File: config.mk
export PLATFORM = ihp-sg13g2
export DESIGN_NAME = tape_ctrl
export DESIGN_NICKNAME = d
export VERILOG_FILES = /design/src/rtl/tape_ctrl.sv
export SDC_FILE = /design/constraint.sdc
export NUM_CORES = 1
export LEC_CHECK = 0
export BUFFER_PORTS_ARGS = -buffer_cell sg13g2_buf_4
export CORE_MARGIN = 18
export CORE_UTILIZATION = 45
export CTS_CLUSTER_DIAMETER = 60
export DETAILED_ROUTE_END_ITERATION = 8
export PLACE_DENSITY = 0.75
export SETUP_SLACK_MARGIN = 0.05
export SLEW_MARGIN = 20
export SYNTH_ARGS = -nofsm -noshare
export SYNTH_HDL_FRONTEND = slang
export SYNTH_SLANG_ARGS = --single-unit
File: constraint.sdc
create_clock -name clk -period 2.8 [get_ports clk]
set_input_delay 0.56 -clock clk [delete_from_list [all_inputs] [get_ports clk]]
set_output_delay 0.56 -clock clk [all_outputs]
set_load 0.01 [all_outputs]
File: src/rtl/tape_ctrl.sv
// tape_ctrl: data-tape controller for the Brainfuck core.
// Holds the cell pointer and runs the tape ops as read-modify-write cycles on
// 8-bit cells packed two per 16-bit SPRAM word. This block is the SPRAM's only master.
// Optional feature macro: TAPE_CLEAR_EN. When it is defined, the whole tape is
// swept to zero after every reset before the first op is accepted.
module tape_ctrl (
    input  logic        clk,
    input  logic        rst,
    input  logic        op_valid,
    output logic        op_ready,
    input  logic [2:0]  op_code,
    input  logic [7:0]  op_arg,
    output logic        rsp_valid,
    output logic [7:0]  rsp_data,
    output logic        rsp_zero,
    output logic [14:0] ptr,
    output logic        clear_busy,
    output logic [13:0] ram_addr,
    output logic [3:0]  ram_we,
    output logic [15:0] ram_din,
    input  logic [15:0] ram_dout
);

    localparam int PTRW  = 15;
    localparam int CELLW = 8;

    localparam logic [2:0] OP_INC   = 3'd0;
    localparam logic [2:0] OP_DEC   = 3'd1;
    localparam logic [2:0] OP_RIGHT = 3'd2;
    localparam logic [2:0] OP_LEFT  = 3'd3;
    localparam logic [2:0] OP_STORE = 3'd5;

`ifdef TAPE_CLEAR_EN
    typedef enum logic [2:0] {S_IDLE, S_RD, S_CAP, S_RSP, S_CLEAR} state_t;
    localparam state_t RESET_STATE = S_CLEAR;
`else
    typedef enum logic [1:0] {S_IDLE, S_RD, S_CAP, S_RSP} state_t;
    localparam state_t RESET_STATE = S_IDLE;
`endif

    state_t           state;
    state_t           state_nxt;
    logic [2:0]       op_q;
    logic [CELLW-1:0] arg_q;
    logic [CELLW-1:0] cur_byte;
    logic [CELLW-1:0] new_byte;
    logic             wr_op;
    logic             accept;
`ifdef TAPE_CLEAR_EN
    logic [PTRW-2:0]  clr_cnt;
`endif

    assign accept   = op_valid && (state == S_IDLE);
    assign rsp_zero = (rsp_data == '0);

    // Select the addressed cell from the word the SPRAM returned and compute the new cell value.
    always_comb begin
        // NOTE: every signal written here gets a default first, so no latch is inferred.
        cur_byte = ptr[0] ? ram_dout[15:8] : ram_dout[7:0];
        new_byte = cur_byte;
        wr_op    = 1'b0;
        case (op_q)
            OP_INC: begin
                new_byte = cur_byte + arg_q;
                wr_op    = 1'b1;
            end
            OP_DEC: begin
                new_byte = cur_byte - arg_q;
                wr_op    = 1'b1;
            end
            OP_STORE: begin
                new_byte = arg_q;
                wr_op    = 1'b1;
            end
            default: ;  // RIGHT, LEFT, LOAD and the codes that act as LOAD leave the cell unchanged.
        endcase
    end

    // Next-state logic and SPRAM/handshake outputs for each state.
    always_comb begin
        state_nxt  = state;
        op_ready   = 1'b0;
        rsp_valid  = 1'b0;
        clear_busy = 1'b0;
        ram_addr   = ptr[PTRW-1:1];
        ram_we     = 4'b0000;
        ram_din    = {new_byte, new_byte};
        case (state)
            S_IDLE: begin
                op_ready = 1'b1;
                if (accept) state_nxt = S_RD;
            end
            S_RD: state_nxt = S_CAP;
            S_CAP: begin
                // Write enable is gated by rst so that a reset landing in CAP cannot leave a partial write.
                if (wr_op && !rst) ram_we = ptr[0] ? 4'b1100 : 4'b0011;
                state_nxt = S_RSP;
            end
            S_RSP: begin
                rsp_valid = 1'b1;
                state_nxt = S_IDLE;
            end
`ifdef TAPE_CLEAR_EN
            S_CLEAR: begin
                clear_busy = 1'b1;
                ram_addr   = clr_cnt;
                ram_din    = '0;
                ram_we     = rst ? 4'b0000 : 4'b1111;
                if (clr_cnt == '1) state_nxt = S_IDLE;
            end
`endif
            default: state_nxt = RESET_STATE;
        endcase
    end

    // State register, op latch, cell pointer, response byte and clear sweep counter.
    always_ff @(posedge clk) begin
        // NOTE: all sequential state uses non-blocking assignments, so every register samples pre-edge values.
        if (rst) begin
            state    <= RESET_STATE;
            op_q     <= '0;
            arg_q    <= '0;
            ptr      <= '0;
            rsp_data <= '0;
`ifdef TAPE_CLEAR_EN
            clr_cnt  <= '0;
`endif
        end else begin
            state <= state_nxt;
            if (accept) begin
                op_q  <= op_code;
                arg_q <= op_arg;
                if (op_code == OP_RIGHT) ptr <= ptr + 15'd1;
                else if (op_code == OP_LEFT) ptr <= ptr - 15'd1;
            end
            if (state == S_CAP) rsp_data <= new_byte;
`ifdef TAPE_CLEAR_EN
            if (state == S_CLEAR) clr_cnt <= clr_cnt + 14'd1;
`endif
        end
    end

endmodule

Word-level counts from Yosys, hierarchy flattened
Cells that the tools add are included.

cells by class
  shifts and indexed selects = 0
  bitwise logic cells = 0
  multiply operators = 0
  reductions and logical operators = 9
  eq/ne operators = 8
  divide/modulo/power cells = 0
  order comparisons = 0
  add/subtract/negate cells = 4
  multiplexer cells = 12

operators by type and width
  operator                                             number
  2-to-1 mux 15 bit                                    2
  case mux 8 bit (3 select lines)                      1
  adder 15 x 1 -> 15 bit (second input constant)       1
  subtractor 15 x 1 -> 15 bit (second input constant)  1
  2-to-1 mux 4 bit                                     3
  adder 8 bit                                          1
  logical NOT 8 bit                                    1
  2-to-1 mux 8 bit                                     1
  case mux 2 bit (4 select lines)                      1
  subtractor 8 bit                                     1
  == test 3 x 2 -> 1 bit (second input constant)       2
  == test 2 bit (second input constant)                2
  == test 3 x 1 -> 1 bit (second input constant)       1
  == test 3 bit (second input constant)                1
  logical NOT 3 bit                                    1
  2-to-1 mux 1 bit                                     3
  OR reduction 3 bit                                   1
  == test 2 x 1 -> 1 bit (second input constant)       1
  logical AND 1 bit                                    2
  logical NOT 2 bit                                    1
  2-to-1 mux 2 bit                                     1
  inequality test 2 bit (second input constant)        1
  AND reduction 2 bit                                  1
  nonzero test 2 bit                                   1
  logical NOT 1 bit                                    1

word-level totals
  register bits after elaboration = 36
  bits in read-only memories = 0
  output and inout bits = 61
  memories kept = 0
  bits of input ports = 30
  logic and storage cells = 38
  RAM bits = 0
  bits in latches = 0

Longest topological paths before layout
Gate-level depths: netlist of the first run.

  depth after elaboration = 6
  gate-level depth with buffers = 14
  mapped depth without buffers = 10

Least setup slack after synthesis of the first run
OpenSTA, ideal clock, no wires.

  kind = input to output
  start point = input port ram_dout[0]
  end point = output port ram_din[14]
  arrival = 1.971 ns
  cell stages on the path = 12
  path buffers = 4
  setup slack = 0.269 ns
  data required time = 2.240 ns
  cells stage by stage = mux2_1 -> buf_2 -> a221oi_1 -> a221oi_1 -> buf_4 -> a221oi_1 -> buf_8 -> a221oi_1 -> and3_1 -> nor4_1 -> or3_2 -> buf_1

on the way
  word-level cells in the longest chain between the ends = 3
  elaborated cells between the ends (all ways) = 4
  those cells by class = add/sub: 2; mux: 2

ends and longest elaborated chain
  item                                                    RTL line  source
  start, declared                                         21        input logic [15:0] ram_dout
  2-to-1 mux 8 bit *                                      59        cur_byte = ptr[0] ? ram_dout[15:8] : ram_dout[7:0];
  subtractor 8 bit / adder 8 bit (equally long branches)  68, 64
  case mux 8 bit (3 select lines) *                       62        case (op_q)
  end, declared                                           20        output logic [15:0] ram_din,

Every way passes the cells marked *; elsewhere a longest branch is shown, timed or not.

Worst setup path after layout of the first run
  start point = input port ram_dout[1]
  end point = output port ram_din[4]

The elaborated chain is that of the path after synthesis.

==> flow_summary.json, run 1 <==
{
  "synth_area_per_cell_um2": 13.4,
  "required_ns": 2.24,
  "drv_cap": 0,
  "multi_input_comb_area_um2": 3360,
  "grt_max_degree": 9,
  "slowest_delay_ns": 0.16,
  "wl_metal2_um": 7500,
  "ys_top_cells_by_area": "dfrbpq_1 (30%), nand2_1 (6.2%), a21oi_1 (5.3%)",
  "layout-drive-gt1-share_pct": 22.2,
  "synth_compound_area_share_pct": 16.0,
  "holdCritPathClass": "register to register",
  "grt_pass1_wl_um": 20500,
  "fp.dieArea_um2": 22500,
  "yosysWarningCount": 1,
  "postRouteWirelength_um": 13700,
  "io_buffers": 89,
  "grt_antenna_before_repair": 0,
  "overflow": 0,
  "crit_family": "compound AO/OA/AOI/OAI gates",
  "yosys.area_share.simple_pct": 28.5,
  "tap_cells": 0,
  "yosysTopAreaCell": "dfrbpq_1",
  "gp_congestion": 0.526,
  "power_density_nw_per_um2": 221,
  "nNetsFinal": 587,
  "syn_inst": 439,
  "instances_no_fill": 559,
  "grt_pass1_vias": 3124,
  "drtIter0Drc": 239,
  "tns_ns": 0,
  "synth_comb_area_leader": "simple AND/OR/NAND/NOR gates",
  "hpwlAfterDp_um": 11100,
  "ff_latch_area_um2": 1760,
  "area_delta_synth_final_pct": 23.5,
  "drv_slew": 0,
  "critPathKind": "input port to output pin",
  "crit_path_start_kind": "input port",
  "nFillCells": 717,
  "worstPathCellList": "buf_4 > mux2_1 > a221oi_1 > a221oi_1 > buf_2 > buf_2 > nand2_1 > nand3_1 > a221oi_1 > buf_2 > xnor2_1 > a21oi_1 > o21ai_1 > buf_4",
  "slew-limit-headroom_pct": 87.5,
  "coreArea_um2": 12500,
  "cts.sinks": 36,
  "vias": 3288,
  "cp_max_fo": 6,
  "power.leakage_uw": 0.368,
  "yosysUniqueCellTypes": 39,
  "htreeDepth": 3,
  "drtPass1Iterations": 4,
  "cts_made_buffers": 9,
  "drcViolationCount": 0,
  "rsz0062_at_grt": "false",
  "clockBufferDepth": 2,
  "synth_xor_area_share_pct": 7.67,
  "clock_latency_ns": 0.22,
  "dieHeight_um": 150,
  "io-pin-count": 91,
  "clock_skew_ns": 0.00496,
  "end_kind": "output pin",
  "critPathSlowestCell": "a221oi_1",
  "dpl.cell_count": 536,
  "final_cell_mix": "buf_4 (98), nand2_1 (50), nor2_1 (39), buf_1 (39)",
  "routed-wl-metal3_um": 5570,
  "cts_tree": "done",
  "fmax_ghz": 0.382,
  "status": "finished, final reports clean",
  "die_w_um": 150,
  "vdd_ir_drop_max_mv": 2.24,
  "tightest_slew_ns": 0.313,
  "r2r_slack_ns": 0.83,
  "hold_viol": 0,
  "synth_top_area_share_pct": 30.1,
  "syn_area_um2": 5860,
  "layout_commonest_cell": "buf_4",
  "drtAntennaViolNets": 0,
  "n_antenna_cell": 0,
  "hold_slack_ns": 0.323,
  "num_rows": 29,
  "clk_pin_slew_ns": 0.04,
  "start_util_pct": 47.0,
  "finalSetupViolCount": 0,
  "wl_metal4_um": 611,
  "finalCritPeriodShare_pct": 93.4,
  "path_buf_inv": 5,
  "drv_fanout": 0,
  "arrival_ns": 2.05,
  "final.min_clock_period_ns": 2.61,
  "yosysSeqAreaShare_pct": 30.1,
  "synthMuxAreaShare_pct": 4.39,
  "wl_per_cell_um": 24.5,
  "globalRouteTotalUtil_pct": 8.08,
  "root_buffer": "buf_4",
  "via_per_inst": 5.88,
  "synth_seq_cells": 36
}
[worst reg2reg max path, delay by kind of cell, from the launching register on]
family	cells	stage delay, ns
simple gates	4	0.56
compound gates	2	0.21
mux	2	0.42
buf+inv	3	0.44
flops	1	0.22
[final timing paths]
check         startpoint          end  depth (start not counted)
max          ram_dout[1]   ram_din[4]                         14
min             arg_q[7]     arg_q[7]                          2
max reg2reg       ptr[0]  rsp_data[6]                         11
min reg2reg     arg_q[7]     arg_q[7]                          2
[metrics by stage]
step	setup slack [ns]	util (%)	power [uW]	cell area, um2
after floorplan	0.269	-	1150	6120
after global placement	0.157	55.8	1320	6960
after detailed placement	0.0783	55.8	1340	6960
after CTS	0.0669	57.1	1590	7120
after global routing	0.0278	58.1	1690	7240
final	0.185	58.1	1600	7240
[where the power goes]
| group | internal (uW) | switching, uW | total [uW] |
|---|---|---|---|
| clock network | 122 | 125 | 247 |
| registers | 737 | 28.1 | 765 |
| logic | 293 | 294 | 588 |
[registers in the layout, indices dropped and copies added, names as in the netlist]
signal,count
op_q,3
ptr,15
state,2
arg_q,8
rsp_data,8
[synth_stat cells (all sizes together)]
cell and count:
buf 63, nand2 51, nor2 44, dfrbpq 36, a21oi 35, o21ai 29
nand3 20, xnor2 20, nor3 17, a22oi 15, and2 14, mux2 14
nor4 11, xor2 11, inv 10, nor2b 8, a21o 7, a221oi 7
and3 5, nand2b 5, or2 5, and4 4, nand4 2, or3 2
nand3b 1, or4 1, tiehi 1, tielo 1
[layer usage]
metal | global-route usage [%] | share of wire (%) | up-vias
Metal3 | 11.6 | 41 | 113
Metal5 | 0 | 0.12 | -
Metal2 | 21.9 | 55 | 1464
Metal4 | 0 | 4.5 | 4
Metal1 | - | - | 1707
[what timing repair did]
item	CTS	global route
setup buffers	0	10
hold buffers	0	0
setup endpoints to repair	0	10
resized for setup	0	12
[layout make-up]
type                       instances  area share [%]
clock inverter                     4           0.301
inverter                          10           0.777
sequential                        36            24.3
timing repair buffer             135            22.6
tie                               37            3.71
multi-input combinational        328            46.4
clock buffer                       9            1.80
[kinds of logic (layout without fill, tap and decap cells)]
family | count (synthesis) | count (layout)
buffers and inverters | 73 | 158
AO/OA/AOI/OAI | 93 | 93
multiplexers | 14 | 14
AND/OR/NAND/NOR | 190 | 190
other | 2 | 37
XOR/XNOR | 31 | 31
flip-flops | 36 | 36
Power figures use the tool's default switching activity.
==> inputs of run 2 (changes only) <==
==> constraint.sdc (replaced) <==
create_clock -name clk -period 2.6 [get_ports clk]
set_input_delay 0.52 -clock clk [delete_from_list [all_inputs] [get_ports clk]]
set_output_delay 0.52 -clock clk [all_outputs]
set_load 0.01 [all_outputs]
==> run 2 against run 1 <==
Sequential power up 7.8%; register-to-register slack worse by 0.10 ns; critical path depth down 2; clock power up 6%; combinational power up 12%; clock skew up 0.0011 ns; final cell count up 0.54%; cell area up 1.2%; flip-flop and latch count unchanged; count of clock-buffer cells in the layout unchanged; critical endpoint is now ram_din[14]; largest cell class unchanged; largest power group unchanged.
==> flow_summary.json, run 2 (synthesis gave the netlist of run 1 again) <==
{
  "status": "finished, final reports clean",
  "vias": 3252,
  "holdCritPathClass": "register to register",
  "layout_commonest_cell": "buf_4",
  "dieHeight_um": 150,
  "required_ns": 2.08,
  "drtAntennaViolNets": 0,
  "grt_pass1_wl_um": 20600,
  "grt_pass1_vias": 3274,
  "overflow": 0,
  "slew-limit-headroom_pct": 86.2,
  "rsz0062_at_grt": "true",
  "final.min_clock_period_ns": 2.55,
  "hold_viol": 0,
  "root_buffer": "buf_4",
  "final_cell_mix": "buf_4 (95), nand2_1 (47), buf_1 (43)",
  "pwr-share-clk_pct": 15.0,
  "start_util_pct": 47.0,
  "power_density_nw_per_um2": 238,
  "clk_pin_slew_ns": 0.04,
  "drv_fanout": 0,
  "power.total_uw": 1740,
  "seq_power_share_pct": 47.3,
  "hpwlAfterDp_um": 10800,
  "largest_register_ffs": 15,
  "drcViolationCount": 0,
  "worstPathCellList": "buf_8 > mux2_2 > o21ai_1 > a221oi_1 > buf_2 > a221oi_1 > buf_2 > a221oi_1 > and3_1 > o21ai_1 > or3_2 > buf_8",
  "io_buffers": 89,
  "area_delta_synth_final_pct": 24.9,
  "power.leakage_uw": 0.360,
  "drtIter0Drc": 185,
  "globalRouteTotalUtil_pct": 8.07,
  "fp.dieArea_um2": 22500,
  "nNetsFinal": 590,
  "arrival_ns": 2.03,
  "cts_tree": "done",
  "drv_slew": 0,
  "cts.sinks": 36,
  "slowest_delay_ns": 0.22,
  "n_antenna_cell": 0,
  "wl_per_cell_um": 23.5,
  "netSwitchingFraction_pct": 27.5,
  "finalCritPeriodShare_pct": 97.9,
  "cp_max_fo": 6,
  "cp_common_cell": "a221oi_1",
  "fin_ws_ns": 0.0542,
  "htreeDepth": 3,
  "reg_top3": "ptr (15), arg_q (8), rsp_data (8)",
  "critPathSlowestCell": "or3_2",
  "pwr-share-comb_pct": 37.7,
  "clockBufferDepth": 2,
  "io-pin-count": 91,
  "die_w_um": 150,
  "layout-drive-gt1-share_pct": 22.8,
  "vdd_ir_drop_max_mv": 3.72,
  "p_int_uw": 1260,
  "via_per_inst": 5.79,
  "clock_latency_ns": 0.22,
  "coreArea_um2": 12500,
  "drtPass1Iterations": 4,
  "tap_cells": 0,
  "grt_antenna_before_repair": 0,
  "power.switching_uw": 480,
  "end_kind": "output pin",
  "drv_cap": 0,
  "grt_max_degree": 9,
  "gp_congestion": 0.526,
  "num_rows": 29,
  "hold_buffers": 0,
  "post-place-ws_ns": -0.00201,
  "fmax_ghz": 0.393,
  "largest-register": "ptr",
  "tightest_slew_ns": 0.345,
  "clock_skew_ns": 0.00606,
  "nFillCells": 729,
  "critPathKind": "input port to output pin",
  "postRouteWirelength_um": 13200,
  "crit_path_start_kind": "input port",
  "finalSetupViolCount": 0,
  "cts_made_buffers": 9
}
-- run 2: changes by cell type in the layout (fill, tap and decap cells not counted), sizes merged --
| cell | previous run | this run |
|---|---|---|
| buf | 144 | 147 |
-- run 2: cell type report --
| class | instances | area (um2) | area share (%) |
|---|---|---|---|
| Multi-Input combinational cell | 328 | 3360 | 45.9 |
| Tie cell | 37 | 269 | 3.67 |
| Timing Repair Buffer | 138 | 1710 | 23.4 |
| Inverter | 10 | 58.1 | 0.792 |
| Sequential cell | 36 | 1770 | 24.1 |
| Clock inverter | 4 | 21.8 | 0.297 |
| Clock buffer | 9 | 131 | 1.78 |
-- run 2: critical path: cells and delay by family --
family | cells | cell delay (ns)
multiplexers | 1 | 0.11
AND/OR/NAND/NOR | 2 | 0.40
AO/OA/AOI/OAI | 5 | 0.58
buffers and inverters | 4 | 0.41
-- run 2: worst paths after layout --
kind | from | end | slack, ns | depth (start not counted)
setup reg to reg | op_q[2] | rsp_data[6] | 0.73 | 13
hold reg to reg | arg_q[7] | arg_q[7] | 0.32 | 2
setup / recovery | ram_dout[1] | ram_din[14] | 0.05 | 12
hold / removal | arg_q[7] | arg_q[7] | 0.32 | 2
-- run 2: timing repair --
item | CTS | global route
setup endpoints to repair | 10 | 10
setup buffers | 2 | 7
pin swaps | 1 | 14
resized for setup | 5 | 16
gates cloned | 0 | 0
-- run 2: routing by layer --
metal | vias to the layer above | GRT usage, % | routed length (um)
Metal1 | 1715 | - | -
Metal2 | 1433 | 21.1 | 7220
Metal3 | 104 | 12.1 | 5420
Metal4 | 0 | 0.185 | 584
Metal5 | - | 0 | 0
-- run 2: metrics by stage --
| stage | utilization, % | setup TNS [ns] | instance area (um2) | std cells | hold slack [ns] |
|---|---|---|---|---|---|
| final | 58.8 | 0 | 7330 | 562 | 0.324 |
| after floorplan | - | 0 | 6120 | 474 | 0.285 |
| after CTS | 57.7 | 0 | 7190 | 555 | 0.326 |
| after global routing | 58.8 | -0.322 | 7330 | 562 | 0.350 |
| after detailed placement | 56.1 | -0.00345 | 6990 | 540 | 0.315 |
| after global placement | 56.1 | 0 | 6990 | 540 | 0.305 |
-- run 2: power groups by stage --
stage | Sequential, uW | Clock, uW | Combinational, uW
final | 825 | 262 | 657
after global routing | 829 | 296 | 719
after floorplan | 825 | 0 | 412
after global placement | 831 | 0 | 596
after detailed placement | 833 | 0 | 607
after CTS | 824 | 269 | 619
==> inputs of run 3 (changes only) <==
--- a/config.mk
+++ b/config.mk
@@ -10,7 +10,7 @@
 export CORE_UTILIZATION = 45
 export CTS_CLUSTER_DIAMETER = 60
 export DETAILED_ROUTE_END_ITERATION = 8
-export PLACE_DENSITY = 0.75
+export PLACE_DENSITY = 0.77
 export SETUP_SLACK_MARGIN = 0.05
 export SLEW_MARGIN = 20
 export SYNTH_ARGS = -nofsm -noshare
==> constraint.sdc (replaced) <==
create_clock -name clk -period 2.3 [get_ports clk]
set_input_delay 0.46 -clock clk [delete_from_list [all_inputs] [get_ports clk]]
set_output_delay 0.46 -clock clk [all_outputs]
set_load 0.01 [all_outputs]
==> run 3 against run 2 <==
The run now ends with setup timing unresolved; via count rose by 5.8%; non-clock buffer count increased by 39; critical path depth is the same; die area unchanged; core utilization grew 3.2 points; worst setup slack lost 0.17 ns; clock power up 15%; combinational power increased by 30%; first-iteration DRC count increased by 19%; sequential power is 13% higher; worst hold slack gained 0.0017 ns; critical path type unchanged.
==> flow_summary.json, run 3 (synthesis gave the netlist of run 1 again) <==
{
  "cp_num_cells": 12,
  "dpl.cell_count": 556,
  "drtAntennaViolNets": 0,
  "hold_slack_ns": 0.326,
  "critPathSlowestCell": "or3_2",
  "arrival_ns": 1.96,
  "timing.rr.end": "rsp_data[7]",
  "worstSetupEndpoint": "ram_din[6]",
  "largest_register_ffs": 15,
  "final.min_clock_period_ns": 2.42,
  "grt_max_degree": 9,
  "hold_buffers": 0,
  "cts_made_buffers": 9,
  "crit_start": "ram_dout[0]",
  "via_per_inst": 5.72,
  "final_cell_mix": "buf_4 (93), buf_1 (75), nand2_1 (46)",
  "crit_family": "compound AO/OA/AOI/OAI gates",
  "crit_path_start_kind": "input port",
  "hold_viol": 0,
  "wl_per_cell_um": 22.4,
  "tightest_slew_ns": 0.339,
  "overflow": 0,
  "cts.sinks": 36,
  "largest-register": "ptr",
  "drcViolationCount": 0,
  "nNetsFinal": 629,
  "tap_cells": 0,
  "ff2ff_path_depth": 21,
  "globalRouteTotalUtil_pct": 8.13,
  "grt_antenna_before_repair": 0,
  "clk_pin_slew_ns": 0.04,
  "drtPass1Iterations": 4,
  "dieHeight_um": 150,
  "postRouteWirelength_um": 13500,
  "holdCritPathClass": "register to register",
  "start_util_pct": 47.0,
  "layout_commonest_cell": "buf_4",
  "slew-limit-headroom_pct": 86.5,
  "drtIter0Drc": 220,
  "fmax_ghz": 0.413,
  "grt_pass1_vias": 3355,
  "reg_top3": "ptr (15), arg_q (8), rsp_data (8)",
  "critPathKind": "input port to output pin",
  "end_kind": "output pin",
  "r2r-start": "ptr[0]",
  "area_delta_synth_final_pct": 31.7,
  "violations": "setup timing",
  "cts_tree": "done",
  "drv_cap": 0,
  "power_density_nw_per_um2": 270,
  "io-pin-count": 91,
  "power.leakage_uw": 0.348,
  "layout-drive-gt1-share_pct": 23.6,
  "gp_congestion": 0.521,
  "fin_ws_ns": -0.121,
  "instances_no_fill": 601,
  "drv_fanout": 0,
  "rsz0062_at_grt": "true",
  "root_buffer": "buf_4",
  "io_buffers": 89,
  "clock_skew_ns": 0.00412,
  "vdd_ir_drop_max_mv": 2.72,
  "hpwlAfterDp_um": 10800,
  "drv_slew": 0,
  "path_buf_inv": 4,
  "num_rows": 29,
  "n_antenna_cell": 0,
  "slowest_delay_ns": 0.20,
  "fp.dieArea_um2": 22500,
  "r2r_slack_ns": -0.06,
  "cp_common_cell": "a221oi_1",
  "die_w_um": 150,
  "clock_latency_ns": 0.22,
  "htreeDepth": 3,
  "worstPathCellList": "buf_8 > mux2_1 > a221oi_1 > a221oi_1 > buf_2 > a221oi_1 > buf_2 > a21o_1 > and3_1 > o21ai_1 > or3_2 > buf_4",
  "required_ns": 1.84,
  "clockBufferDepth": 2,
  "status": "finished, violations left",
  "grt_pass1_wl_um": 21000,
  "cp_max_fo": 5,
  "coreArea_um2": 12500,
  "vias": 3439,
  "finalCritPeriodShare_pct": 105,
  "finalSetupViolCount": 13
}
run 3: cell count changes in the layout (fill, tap and decap cells not counted), sizes merged:
cell	before	now
buf	147	186
run 3: routing by layer:
metal / GRT usage [%] / wire length [um] / vias up
Metal5: 0 / 0 / -
Metal4: 0.0616 / 648 / 0
Metal3: 11.8 / 5540 / 122
Metal2: 21.8 / 7280 / 1531
Metal1: - / - / 1786
run 3: through the flow:
step	utilization [%]	TNS (ns)	cell area [um2]	total power, uW	worst slack, ns
floorplan	-	0	6170	1410	0.00522
global placement	57.3	-1.11	7140	1640	-0.137
detailed placement	57.3	-1.68	7140	1650	-0.226
CTS	60.9	-0.768	7590	2060	-0.129
global route	61.9	-2.50	7720	2200	-0.234
finish	61.9	-0.935	7720	2080	-0.121
run 3: where the power goes:
group | internal, uW | total (uW) | switching, uW
logic | 457 | 852 | 396
clock network | 149 | 301 | 152
registers | 898 | 931 | 33.5
run 3: cell type report:
cell class / count / area (um2)
clock buffers: 9 / 131
clock inverters: 4 / 21.8
fillers: 674 / 4750
inverters: 10 / 58.1
multi-input cells: 328 / 3400
flip-flops and latches: 36 / 1770
tie cells: 37 / 269
repair buffers: 177 / 2080
run 3: worst min path at each step:
stage	from	end	slack (ns)	cells past startpoint
final	rsp_data[0]	rsp_data[0]	0.33	2
after global placement	rsp_data[0]	rsp_data[0]	0.31	2
after floorplan	state[0]	state[0]	0.28	1
after CTS	rsp_data[0]	rsp_data[0]	0.33	2
after global routing	state[0]	state[0]	0.34	1
after detailed placement	rsp_data[0]	rsp_data[0]	0.32	2
run 3: repair_timing:
item / 4_1_cts / 5_1_grt
endpoints found under the setup margin: 12 / 11
gates resized for setup: 22 / 14
pin swaps: 15 / 14
setup buffers: 21 / 12
run 3: worst register-to-register path: stages, from the launching register on:
cell and delay [ns]:
dfrbpq_2 0.22, mux2_1 0.20, a221oi_1 0.15, a221oi_1 0.09, buf_2 0.12, a221oi_1 0.17
buf_2 0.15, buf_2 0.09, a21oi_2 0.03, nor4_2 0.10, xnor2_1 0.13, nand2_2 0.07
buf_1 0.08, buf_1 0.07, buf_1 0.06, buf_1 0.07, buf_1 0.06, buf_1 0.06
buf_1 0.06, buf_1 0.06, buf_1 0.06, a221oi_1 0.11
